[src/rtl/s_rca16_rr_sched.sv]
// Round-robin scheduler sharing one signed ripple-carry adder among N_REQ requesters.
// The 17-bit sum and the winning index sit in a single-entry output register with valid/ready.
module s_rca16_rr_sched #(
  parameter int N_REQ = 4,
  parameter int WIDTH = 16,
  parameter int ID_W  = 2
) (
  input  logic                   clk,
  input  logic                   rst,
  input  logic [N_REQ-1:0]       req_valid,
  output logic [N_REQ-1:0]       req_ready,
  input  logic [N_REQ*WIDTH-1:0] req_a,
  input  logic [N_REQ*WIDTH-1:0] req_b,
  output logic                   res_valid,
  input  logic                   res_ready,
  output logic [WIDTH:0]         res_sum,
  output logic [ID_W-1:0]        res_id
);

  localparam logic [ID_W:0]   N_REQ_L  = (ID_W+1)'(N_REQ);
  localparam logic [ID_W-1:0] LAST_IDX = ID_W'(N_REQ - 1);

  logic            res_valid_q, res_valid_d;
  logic [WIDTH:0]  res_sum_q, res_sum_d;
  logic [ID_W-1:0] res_id_q, res_id_d;
  logic [ID_W-1:0] ptr_q, ptr_d;

  logic            grant_found;
  logic [ID_W-1:0] grant_idx;
  logic [ID_W:0]   cand;
  logic            free;
  logic            fire;

  // Rotating priority scan: candidate index is ptr+k folded back into 0..N_REQ-1.
  always_comb begin
    grant_found = 1'b0;
    grant_idx   = '0;
    cand        = '0;
    for (int k = 0; k < N_REQ; k++) begin
      cand = {1'b0, ptr_q} + (ID_W+1)'(k);
      if (cand >= N_REQ_L) cand = cand - N_REQ_L;
      if (!grant_found && req_valid[cand[ID_W-1:0]]) begin
        grant_found = 1'b1;
        grant_idx   = cand[ID_W-1:0];
      end
    end
  end

  assign free      = !res_valid_q || res_ready;
  assign fire      = free && grant_found && !rst;
  assign req_ready = fire ? (N_REQ'(1) << grant_idx) : '0;

  logic [WIDTH-1:0] a_sel, b_sel;
  logic [WIDTH:0]   a_ext, b_ext, sum_rca, carry;

  assign a_sel    = req_a[grant_idx*WIDTH +: WIDTH];
  assign b_sel    = req_b[grant_idx*WIDTH +: WIDTH];
  assign a_ext    = {a_sel[WIDTH-1], a_sel};
  assign b_ext    = {b_sel[WIDTH-1], b_sel};
  assign carry[0] = 1'b0;

  // Full-adder chain over the sign-extended operands; the final carry-out is dropped.
  for (genvar gi = 0; gi <= WIDTH; gi++) begin : gen_fa
    assign sum_rca[gi] = a_ext[gi] ^ b_ext[gi] ^ carry[gi];
    if (gi < WIDTH) begin : gen_carry
      assign carry[gi+1] = (a_ext[gi] & b_ext[gi]) | (carry[gi] & (a_ext[gi] ^ b_ext[gi]));
    end
  end

  always_comb begin
    res_valid_d = res_valid_q;
    res_sum_d   = res_sum_q;
    res_id_d    = res_id_q;
    ptr_d       = ptr_q;
    if (fire) begin
      res_valid_d = 1'b1;
      res_sum_d   = sum_rca;
      res_id_d    = grant_idx;
      ptr_d       = (grant_idx == LAST_IDX) ? '0 : grant_idx + ID_W'(1);
    end else if (res_valid_q && res_ready) begin
      res_valid_d = 1'b0;
    end
  end

  always_ff @(posedge clk) begin
    if (rst) begin
      res_valid_q <= 1'b0;
      res_sum_q   <= '0;
      res_id_q    <= '0;
      ptr_q       <= '0;
    end else begin
      res_valid_q <= res_valid_d;
      res_sum_q   <= res_sum_d;
      res_id_q    <= res_id_d;
      ptr_q       <= ptr_d;
    end
  end

  assign res_valid = res_valid_q;
  assign res_sum   = res_sum_q;
  assign res_id    = res_id_q;

endmodule

[config.mk]
export PLATFORM = asap7
export DESIGN_NAME = s_rca16_rr_sched
export DESIGN_NICKNAME = d
export VERILOG_FILES = /design/src/rtl/s_rca16_rr_sched.sv
export SDC_FILE = /design/constraint.sdc
export NUM_CORES = 1
export LEC_CHECK = 0
export BUFFER_PORTS_ARGS = -buffer_cell BUFx4_ASAP7_75t_R
export CORE_UTILIZATION = 44
export CORNER = BC
export CTS_BUF_LIST = BUFx4_ASAP7_75t_R
export DETAILED_ROUTE_END_ITERATION = 6
export HOLD_SLACK_MARGIN = 5.0
export PLACE_DENSITY = 0.83
export SLEW_MARGIN = 25
export SYNTH_ARGS = -nofsm -noshare
export SYNTH_HDL_FRONTEND = slang
export SYNTH_SLANG_ARGS = --single-unit
[constraint.sdc]
# times in ps, capacitances in fF
create_clock -name clk -period 625 [get_ports clk]
set_input_delay 31.25 -clock clk [delete_from_list [all_inputs] [get_ports clk]]
set_output_delay 31.25 -clock clk [all_outputs]
set_load 0.5 [all_outputs]
* After elaboration in Yosys (flattened, before gate mapping)
Index checks and enable logic that the tools add are counted.
Widths: inputs -> output; s select.
** Word-level totals
- Flip-flop bits (word level) :: 22
- Bits in latches :: 0
- RAM bits :: 0
- Bits in read-only memories :: 0
- Input port bits :: 135
- Output and inout bits :: 24
- Word-level logic and storage cells :: 139
- Memories :: 0
** Cells by class
- Add/sub/neg operators :: 8
- Multiply operators :: 0
- Div/mod/pow operators :: 0
- $lt $le $gt $ge :: 8
- Equality and inequality tests :: 1
- Shift operators :: 3
- Muxes and demuxes :: 24
- Bitwise gates (word level) :: 78
- Reduce and logical (&&, ||, !) cells :: 13
** Operators with widths (count)
- $shiftx 64x7->16 :: 2
- $xor 1x1->1 :: 32
- $and 1x1->1 :: 31
- $mux 2 :: 9
- $or 1x1->1 :: 15
- $lt 2x3->1 const B :: 4
- $mux 1 :: 10
- $ge 3x3->1 const B :: 3
- $bmux 1 s2 :: 4
- $sub 2x1->2 const B :: 4
- $add 2x2->3 const B :: 2
- $logic_and 1x1->1 :: 6
- $logic_not 1->1 :: 5
- $mux 4 :: 1
- $shl 1x2->4 const A :: 1
- $add 2x1->3 const B :: 1
- $ge 2x3->1 const B :: 1
- $add 2x1->2 const B :: 1
- $eq 2x2->1 const B :: 1
- $reduce_bool 2->1 :: 1
- $logic_or 1x1->1 :: 1

* Logic depth before layout (Yosys ltp)
Gate-level depths: netlist of run 1.
- Word-level depth :: 47
- Gate-level depth with buffers :: 37
- Mapped depth without buffers :: 35

* Least setup slack after synthesis of run 1
No wires, ideal clock.
- Path kind :: register to register
- From :: register ptr_q[1]
- To :: register res_sum_q[15] (netlist: res_sum[15])
- Library setup time :: 15.2 ps
- Arrival :: 652.6 ps
- Required time :: 609.8 ps
- Setup slack :: -42.8 ps
- Stages on the path, launching flop included :: 38
- Path buffers :: 3
- Clock period less this slack :: 667.8 ps
- Cells stage by stage :: DFFHQNx1 -> AND2x2 -> AO21x1 -> AO221x1 -> BUFx6f -> BUFx6f -> BUFx3 -> AO21x1 -> OA21x2 -> FAx1 -> INVx1 -> FAx1 -> INVx1 -> FAx1 -> INVx1 -> FAx1 -> INVx1 -> FAx1 -> [... 2 more ...] -> INVx1 -> FAx1 -> INVx1 -> FAx1 -> INVx1 -> FAx1 -> INVx1 -> FAx1 -> INVx1 -> FAx1 -> INVx1 -> FAx1 -> INVx1 -> FAx1 -> FAx1 -> FAx1 -> NAND2x1 -> OA211x2
** On the way
- Longest elaborated chain between the ends :: 45
- Elaborated cells on any way between the ends :: 100
- Classes of those cells :: 7 x add/sub; 4 x order compare; 2 x shift; 20 x mux; 59 x bitwise; 8 x reduce/logical
** RTL lines
- from (decl) :: line 26 : logic [ID_W-1:0] ptr_q, ptr_d;
- from (signal assigned) :: line 95 : ptr_q <= ptr_d;
- parallel branches: the longest is 45 deep, another holds $add 2x1->3
- to (signal assigned) :: line 93 : res_sum_q <= res_sum_d;
- to (decl) :: line 24 : logic [WIDTH:0] res_sum_q, res_sum_d;
Parallel ways; which one is timed is not known. The select of a mux whose other input is x is not followed.
A chain may end at the register's enable or synchronous reset.

* Final worst setup path of run 1
Ends and elaborated chain as after synthesis.

==> results by group, run 1 <==
Floorplanning
  • Row Count: 34
  • Die X: 11.3 um
  • Die area: 128 um2
  • Die H: 11.3 um
  • Initial Util: 44.9%
  • Num ports: 159
  • Core ar.: 85.3 um2

Clock tree
  • Worst-Skew Late Latency: 40 ps
  • H-tree levels: 1
  • Total CTS buffers: 3
  • CTS Hold Bufs: 0
  • Max Buffers Root-to-Sink: 2
  • CTS tree: built
  • Clock-pin transition on the worst setup and hold timing paths: 19 ps
  • Root buf cell: BUFx4
  • Post-CTS Setup Repair Bufs: 0
  • Sink Count: 22

Setup path
  • Most used cell, CP: FAx1
  • Crit Path Category: flip-flop to flip-flop
  • Critical path required time: 659 ps
  • RR Startpoint: ptr_q[1]
  • Worst path slowest cell: DFFHQNx2
  • Critical path fanouts, max: 8
  • Max incr delay on CP: 49 ps
  • Element type at the critical path start: flip-flop
  • Reg2reg end: res_sum[15]
  • Reg2Reg Depth: 35
  • Crit path capture type: flip-flop
  • Crit path arrival time: 692 ps
  • Setup slack, reg-to-reg: -33 ps

Synth
  • Syn nets: 517
  • Cell Area, Synth: 38.3 um2
  • Largest family of logic cells by synthesized area: simple AND/OR/NAND/NOR gates
  • Sequential element share of the synthesized area: 16.8%
  • Syn. warnings: 1
  • Flops & latches, synth: 22
  • Cell variety after synth: 26
  • Cells after Synth: 367
  • Simple-gate share of the synthesized area: 34.0%
  • Adder-cell share of the synthesized area: 8.00%
  • Average size of a mapped cell: 0.104 um2
  • Post-synthesis compound-gate area fraction: 28.5%
  • XOR/XNOR share of the synthesized area: 1.26%

Worst hold path
  • Hold path cells: 3
  • Hold Startpoint: res_ready
  • WHS Endpoint: res_valid
  • Worst Hold Class: input port to flip-flop

Final layout
  • Finished Cell Area: 56.6 um2
  • Util after Layout: 66.4%
  • Share of cells above drive strength 1: 54.1%
  • Diodes inserted: 0
  • Syn-to-layout area delta: 47.9%
  • Commonest non-fill, non-tap cell in the layout: BUFx4
  • Nets: 674
  • Leading cell types in the layout, fill and taps excluded: BUFx4 (161), AND3x1 (59), INVx1 (42)

Placement
  • Placed wire-length estimate: 970 um
  • Port buffer count: 158
  • Placer Congestion: 0.597
  • Post-DP Area: 56.2 um2

STA
  • Final setup violation count: 1
  • Worst clock skew: 2.58 ps
  • Fin. max-slew vios: 0
  • Final setup margin: -33.2 ps
  • RSZ-0062 raised after global routing: yes
  • Worst slew margin: 64.9%
  • Slew @ Worst Pin: 112 ps
  • Tmin final: 658 ps
  • Final hold violations: 0
  • Fin crit share: 105%
  • F_max: 1.52 GHz

Global route
  • Largest net degree at the start of global routing: 39
  • GRT Util Overall: 10.7%
  • Vias in the first global route: 4039
  • Total grt overflow: 0
  • First-pass GRT wire length: 1760 um

Route
  • Antenna violation net count after detailed routing: 0
  • DR WL/cell: 1.86 um
  • Vias post-DR: 3882
  • First-pass detailed-route iteration total: 4
  • Post-route DRC violation count: 0
  • First DRT Iteration DRCs: 84
  • Total Wirelength: 1100 um
  • Via/cell ratio: 6.57

Power and ir drop
  • Pwr/cell area: 6300 nW/um2
  • VDD IR max: 2330 uV
  • Pleak: 39.8 nW

Status
  • Failing checks: setup timing
  • Outcome: finished with violations

Flow run
  • Max cap viols: 0
cell families after synthesis:
logic type	after synthesis
compound gates	105
xor+xnor	3
fa+ha+maj	15
buf+inv	74
flops	22
simple gates	148
critical path, delay by kind of cell (launching register included):
| family | cells | cell delay [ps] |
|---|---|---|
| simple gates | 2 | 29 |
| fa+ha+maj | 15 | 292 |
| compound gates | 5 | 109 |
| buf+inv | 13 | 169 |
| flops | 1 | 49 |
flip-flops by register name (all words and copies together) (netlist names):
| name | count |
|---|---|
| res_sum | 17 |
| res_id | 2 |
| ptr_q | 2 |
| res_valid | 1 |
worst max path at each step:
stage | from | slack [ps] | cells past startpoint | end
2_1_floorplan | ptr_q[1] | -33 | 37 | res_sum[15]
3_3_place_gp | req_valid[0] | -36 | 36 | res_sum[15]
3_5_place_dp | ptr_q[1] | -47 | 35 | res_sum[15]
4_1_cts | ptr_q[1] | -36 | 35 | res_sum[15]
5_1_grt | ptr_q[1] | -64 | 35 | res_sum[15]
6_report | ptr_q[1] | -33 | 35 | res_sum[15]
cell type report:
| cell class | count | area, um2 |
|---|---|---|
| Multi-Input combinational cell | 271 | 27.5 |
| Timing Repair Buffer | 184 | 18.5 |
| Clock inverter | 1 | 0.0583 |
| Fill cell | 497 | 28.6 |
| Clock buffer | 3 | 0.306 |
| Sequential cell | 22 | 6.43 |
| Tap cell | 68 | 1.98 |
| Inverter | 42 | 1.84 |
per-layer routing:
layer / GRT usage, % / wire length, um / vias to the layer above
M7: 0 / 0 / -
M6: 0 / 0 / 0
M5: 5.46 / 100 / 0
M4: 5.27 / 159 / 96
M3: 20.6 / 491 / 296
M2: 21.2 / 350 / 1955
M1: - / - / 1535
cell usage after synthesis (all sizes together):
cell,instances,share of area (%)
AND3,59,13
INV,42,4.8
AO21,39,8.9
BUF,32,6.7
AND2,31,7.2
OA21,30,8.0
OR3,28,6.4
DFFHQN,22,17
OA211,21,6.4
NAND2,18,4.1
FA,15,8.0
OR2,7,1.6
OAI21,5,1.5
NOR2,4,0.91
AO22,3,1.1
AOI22,3,1.1
OAI22,2,0.76
XNOR2,2,0.84
AO221,1,0.38
AO32,1,0.30
OR4,1,0.27
XOR2,1,0.42
where the power goes:
part / internal [mW] / switching (mW)
clock: 0.0121 / 0.0168
sequential: 0.0676 / 0.00339
combinational: 0.144 / 0.113
metrics by stage:
stage          setup TNS [ps]  setup WS (ps)  total power, mW  hold slack (ps)  cells
3_3_place_gp            -45.7          -36.2            0.327             38.1    587
2_1_floorplan           -36.3          -32.6            0.263             34.5    367
4_1_cts                 -37.3          -35.6            0.357             17.2    591
3_5_place_dp            -77.1          -47.0            0.329             37.9    587
6_report                -33.2          -33.2            0.357             17.5    591
5_1_grt                  -144          -63.6            0.369             17.3    591
repair_timing:
action / in CTS / in global routing
cloned: 0 / 0
pin swaps: 2 / 1
resized for setup: 1 / 0
setup endpoints to repair: 4 / 4
endpoints found under the hold margin: 0 / 0
Power figures use the tool's default switching activity.
==> run 2: changes to the inputs <==
CORE_UTILIZATION = 48   (was 44)
PLACE_DENSITY = 0.85   (was 0.83)
clock period = 710 ps   (was 625 ps; I/O delays follow)
==> results by group, run 2 (synthesized netlist as in run 1, its figures left out) <==
Status
  • Outcome: finished, final reports clean

Final layout
  • Diodes inserted: 0 (unchanged)
  • Non-filler cells, final: 575 (-2.7%)
  • Filler cell count: 461 (-7.2%)
  • Finished Cell Area: 55.5 um2 (-2.0%)
  • Share of cells above drive strength 1: 53.0% (-1.1 points)
  • Leading cell types in the layout, fill and taps excluded: BUFx4 (161), AND3x1 (59), INVx1 (42)
  • Nets: 663 (-1.6%)
  • Commonest non-fill, non-tap cell in the layout: BUFx4
  • Syn-to-layout area delta: 45.0%
  • Util after Layout: 72.5% (+6.1 points)
  • Max reg flops: 17 (unchanged)

Setup path
  • Crit path arrival time: 711 ps (+19 ps)
  • Critical path required time: 743 ps (+84 ps)
  • Crit Path Category: flip-flop to flip-flop
  • Most used cell, CP: FAx1
  • Max incr delay on CP: 52 ps (+3 ps)
  • Element type at the critical path start: flip-flop
  • Crit path capture type: flip-flop
  • Critical path fanouts, max: 21 (+13)
  • Worst path slowest cell: DFFHQNx2
  • Buf+Inv Stages, Crit Path: 13 (unchanged)
  • Crit path max-delay family: adder cells

Clock tree
  • Sink Count: 22 (unchanged)
  • Root buf cell: BUFx4
  • Total CTS buffers: 3 (unchanged)
  • Worst-Skew Late Latency: 39 ps (about the same)
  • H-tree levels: 1 (unchanged)
  • Clock-pin transition on the worst setup and hold timing paths: 18 ps (about the same)
  • Max Buffers Root-to-Sink: 2 (unchanged)
  • CTS tree: built
  • CTS Hold Bufs: 0 (unchanged)

Power and ir drop
  • Final Power: 0.309 mW (-13%)
  • Pwr/cell area: 5580 nW/um2 (-11%)
  • Pleak: 38.7 nW (-2.7%)
  • VDD IR max: 1960 uV (-16%)

Route
  • Antenna violation net count after detailed routing: 0 (unchanged)
  • DR WL/cell: 1.88 um (+0.92%)
  • Total Wirelength: 1080 um (-1.8%)
  • Post-route DRC violation count: 0 (unchanged)
  • First-pass detailed-route iteration total: 4 (unchanged)
  • First DRT Iteration DRCs: 113 (+35%)
  • Vias post-DR: 3899 (+0.44%)
  • Via/cell ratio: 6.78 (+3.2%)

Global route
  • Largest net degree at the start of global routing: 39 (unchanged)
  • Total grt overflow: 0 (unchanged)
  • GRT Util Overall: 10.8% (+0.13 points)
  • Vias in the first global route: 3797 (-6.0%)
  • First-pass GRT wire length: 1720 um (-2.4%)

Placement
  • Placed wire-length estimate: 942 um (-2.9%)
  • Port buffer count: 158 (unchanged)
  • Placer Congestion: 0.572 (-4.3%)
  • Cell count after placement: 567 (-3.4%)
  • Post-DP Area: 54.6 um2 (-2.9%)
  • Setup WS pre-CTS: 12.0 ps (+59.0 ps)

Worst hold path
  • Worst Hold Class: input port to flip-flop

STA
  • Fin crit share: 95.5% (-9.8 points)
  • Fin. max-slew vios: 0 (unchanged)
  • Final setup margin: 32.2 ps (+65.4 ps)
  • Worst clock skew: 2.34 ps (-0.237 ps)
  • Final hold violations: 0 (unchanged)
  • Worst slew margin: 64.6% (-0.33 points)
  • Tmin final: 678 ps (+19.6 ps)
  • Slew @ Worst Pin: 113 ps (+1.04 ps)
  • Final setup violation count: 0 (-1)
  • F_max: 1.48 GHz (-2.9%)

Floorplanning
  • Die area: 119 um2 (-6.9%)
  • Core ar.: 76.5 um2 (-10%)
  • Die X: 10.9 um (-3.5%)
  • Die H: 10.9 um (-3.5%)
  • Row Count: 32 (-5.9%)
  • Num ports: 159 (unchanged)
  • Initial Util: 50.0% (+5.1 points)

Flow run
  • Max cap viols: 0 (unchanged)
run 2: cell count changes in the layout (fill, tap and decap cells not counted):
| cell | change |
|---|---|
| INVx2 | -1 |
| BUFx3 | -11 |
run 2: cell type report:
cell class              instances  area (um2)  area share (%)
repair buffers                173        17.6            31.6
multi-input cells             271        27.5            49.5
inverters                      42        1.84            3.31
well taps                      64        1.87            3.36
clock buffers                   3       0.306           0.552
flip-flops and latches         22        6.43            11.6
run 2: report_power, final:
| part | switching [mW] | leakage [nW] | internal [mW] |
|---|---|---|---|
| logic | 0.0984 | 34.9 | 0.124 |
| clock network | 0.0136 | 0.228 | 0.0102 |
| registers | 0.00341 | 3.56 | 0.0596 |
| total | 0.115 | 38.7 | 0.194 |
run 2: tightest hold or removal path, delay by kind of cell:
| family | cells | cell delay (ps) |
|---|---|---|
| buf+inv | 1 | 15 |
| compound gates | 1 | 17 |
| simple gates | 1 | 7 |
run 2: final timing paths:
path / startpoint / to / slack [ps] / depth (start not counted)
setup reg to reg: ptr_q[1] / res_sum[15] / 32 / 35
setup / recovery: ptr_q[1] / res_sum[15] / 32 / 35
hold reg to reg: res_id[0] / res_id[0] / 37 / 1
hold / removal: res_ready / res_valid / 23 / 3
run 2: metrics by stage:
stage	TNS [ps]	hold WS, ps
3_3_place_gp	0	35.7
4_1_cts	0	22.9
5_1_grt	-0.148	22.4
3_5_place_dp	0	36.4
2_1_floorplan	0	34.5
6_report	0	22.7
run 2: metal layers:
| metal | up-vias | routed length (um) | track usage [%] |
|---|---|---|---|
| M7 | - | 0 | 0 |
| M3 | 323 | 461 | 19.6 |
| M4 | 106 | 156 | 4.92 |
| M2 | 1956 | 350 | 22.0 |
| M6 | 0 | 0 | 0 |
| M1 | 1512 | - | - |
| M5 | 2 | 114 | 6.94 |
run 2: timing repair:
item	in CTS	in global routing
setup endpoints to repair	0	1
resized for setup	0	4
setup buffers	0	5
==> run 3: changes to the inputs <==
CORE_UTILIZATION = 52   (was 48)
PLACE_DENSITY = 0.91   (was 0.85)
clock period = 860 ps   (was 710 ps; I/O delays follow)
==> results by group, run 3 (synthesized netlist as in run 1, its figures left out) <==
Power and ir drop
  • Fraction of power consumed by the clock network: 7.8% (about the same)
  • Internal power: 0.158 mW (-19%)
  • Pwr/cell area: 4630 nW/um2 (-17%)
  • Sequential Power Share: 20.6% (+0.2 points)
  • P_sw: 0.0944 mW (-18%)
  • VDD IR max: 1360 uV (-30%)
  • Sw Ratio: 37.4% (+0.15 points)
  • Logic pwr share: 71.6% (-0.4 points)
  • Pleak: 37.8 nW (-2.3%)

Setup path
  • Critical path fanouts, max: 20 (-4.8%)
  • Setup slack, reg-to-reg: 148 ps (+116 ps)
  • Crit path capture type: flip-flop
  • Max incr delay on CP: 59 ps (+7 ps)
  • Critical path required time: 893 ps (+150 ps)
  • Worst path slowest cell: AO221x1
  • Crit Path Category: flip-flop to flip-flop
  • Critical path origin: ptr_q[1]
  • Reg2Reg Depth: 35 (unchanged)
  • Most used cell, CP: FAx1
  • Element type at the critical path start: flip-flop
  • Critical path endpoint: res_sum[15]
  • Reg2reg end: res_sum[15]
  • Crit path arrival time: 745 ps (+34 ps)
  • RR Startpoint: ptr_q[1]

Final layout
  • Diodes inserted: 0 (unchanged)
  • Syn-to-layout area delta: 42.4%
  • Max reg flops: 17 (unchanged)
  • Share of cells above drive strength 1: 51.8% (-1.2 points)
  • Nets: 654 (-1.4%)
  • Non-filler cells, final: 564 (-1.9%)
  • Leading cell types in the layout, fill and taps excluded: BUFx4 (161), AND3x1 (59), INVx1 (42)
  • Finished Cell Area: 54.5 um2 (-1.8%)
  • Commonest non-fill, non-tap cell in the layout: BUFx4
  • Filler cell count: 407 (-12%)

Floorplanning
  • Row Count: 31 (-3.1%)
  • Die H: 10.6 um (-3.2%)
  • Die X: 10.6 um (-3.2%)
  • Num ports: 159 (unchanged)
  • Core ar.: 71.4 um2 (-6.7%)
  • Initial Util: 53.6% (+3.6 points)
  • Die area: 112 um2 (-6.3%)

Global route
  • Largest net degree at the start of global routing: 39 (unchanged)
  • Routing usage on M4: 5.29% (+0.38 points)
  • First-pass GRT wire length: 1680 um (-2.2%)
  • GR Util M2: 22.3% (+0.38 points)
  • Total grt overflow: 0 (unchanged)
  • M3 usage: 22.8% (+3.2 points)
  • Vias in the first global route: 3795 (-0.053%)
  • GR peak layer: M3
  • GRT Util Overall: 11.6% (+0.77 points)

STA
  • Worst clock skew: 2.25 ps (-0.0873 ps)
  • Worst slew margin: 52.2% (-12 points)
  • RSZ-0062 raised after global routing: no
  • Fin crit share: 82.7% (-13 points)
  • Tmin final: 712 ps (+33.8 ps)
  • F_max: 1.41 GHz (-4.8%)
  • Total Neg Setup Slack: 0 ps (unchanged)
  • Final setup violation count: 0 (unchanged)
  • Fin. max-slew vios: 0 (unchanged)
  • Final hold violations: 0 (unchanged)
  • Slew @ Worst Pin: 153 ps (+39.8 ps)

Route
  • Via/cell ratio: 6.82 (+0.56%)
  • M2 WL: 318 um (-9.1%)
  • DR WL/cell: 1.88 um (-0.31%)
  • Vias post-DR: 3846 (-1.4%)
  • Routed M4 length: 152 um (-2.6%)
  • Antenna violation net count after detailed routing: 0 (unchanged)
  • First DRT Iteration DRCs: 137 (+21%)
  • Post-route DRC violation count: 0 (unchanged)
  • Total Wirelength: 1060 um (-2.2%)
  • Wire length on M3: 487 um (+5.6%)
  • First-pass detailed-route iteration total: 4 (unchanged)

Clock tree
  • CTS Hold Bufs: 0 (unchanged)
  • Post-CTS Setup Repair Bufs: 0 (unchanged)
  • CTS resizes: 0 (unchanged)
  • CTS tree: built
  • Worst-Skew Late Latency: 39 ps (about the same)
  • Max Buffers Root-to-Sink: 2 (unchanged)
  • Total CTS buffers: 3 (unchanged)
  • Root buf cell: BUFx4
  • Clock-pin transition on the worst setup and hold timing paths: 18 ps (about the same)
  • Sink Count: 22 (unchanged)
  • H-tree levels: 1 (unchanged)

Status
  • Outcome: finished, final reports clean

Flow run
  • Max cap viols: 0 (unchanged)

Placement
  • Port buffer count: 158 (unchanged)
  • Placer Congestion: 0.649 (+13%)
  • Post-DP Area: 54.2 um2 (-0.75%)
  • Cell count after placement: 561 (-1.1%)
  • Placed wire-length estimate: 910 um (-3.4%)

Worst hold path
  • Worst Hold Class: input port to flip-flop
  • Hold path cells: 3 (unchanged)
[run 3: changes by cell type in the layout (fill, tap and decap cells not counted), sizes merged]
cell	previous run	this run
BUF	176	167
[run 3: power by group through the flow]
stage	logic (mW)	registers, mW	clock network [mW]
final	0.181	0.0520	0.0197
after detailed placement	0.180	0.0534	0
after CTS	0.180	0.0521	0.0195
after floorplan	0.138	0.0530	0
after global placement	0.178	0.0532	0
after global routing	0.187	0.0523	0.0205
[run 3: critical path, delay by kind of cell (launching register included)]
family,cells,cell delay (ps)
flip-flops,1,53
adder cells (fa/ha/maj),15,290
AND/OR/NAND/NOR,4,88
AO/OA/AOI/OAI,4,115
buffers and inverters,12,152
[run 3: final cells by class]
class / count / area, um2 / area share, %
clock buffer: 3 / 0.306 / 0.562
inverter: 42 / 1.84 / 3.37
multi-input combinational: 271 / 27.5 / 50.4
sequential: 22 / 6.42 / 11.8
tap: 62 / 1.81 / 3.32
timing repair buffer: 164 / 16.7 / 30.6
[run 3: worst min-delay path by stage]
stage	start	end	slack, ps
after floorplan	res_id[0]	res_id[0]	35
after global placement	res_id[0]	res_id[0]	37
after detailed placement	res_id[0]	res_id[0]	37
after CTS	res_ready	res_valid	29
after global routing	res_ready	res_valid	29
final	res_ready	res_valid	29
[run 3: per-stage QoR]
| step | worst slack [ps] | hold WS [ps] | util (%) | power (mW) |
|---|---|---|---|---|
| after floorplan | 192 | 34.5 | - | 0.191 |
| after global placement | 149 | 37.1 | 75.9 | 0.231 |
| after detailed placement | 135 | 36.7 | 75.9 | 0.233 |
| after CTS | 147 | 29.4 | 76.3 | 0.252 |
| after global routing | 120 | 29.4 | 76.3 | 0.260 |
| final | 148 | 29.3 | 76.3 | 0.252 |
[run 3: metal layers]
metal / part of all wire, % / vias up
M7: 0 / -
M3: 46 / 339
M4: 14 / 107
M1: - / 1494
M5: 9.5 / 2
M2: 30 / 1904
M6: 0 / 0
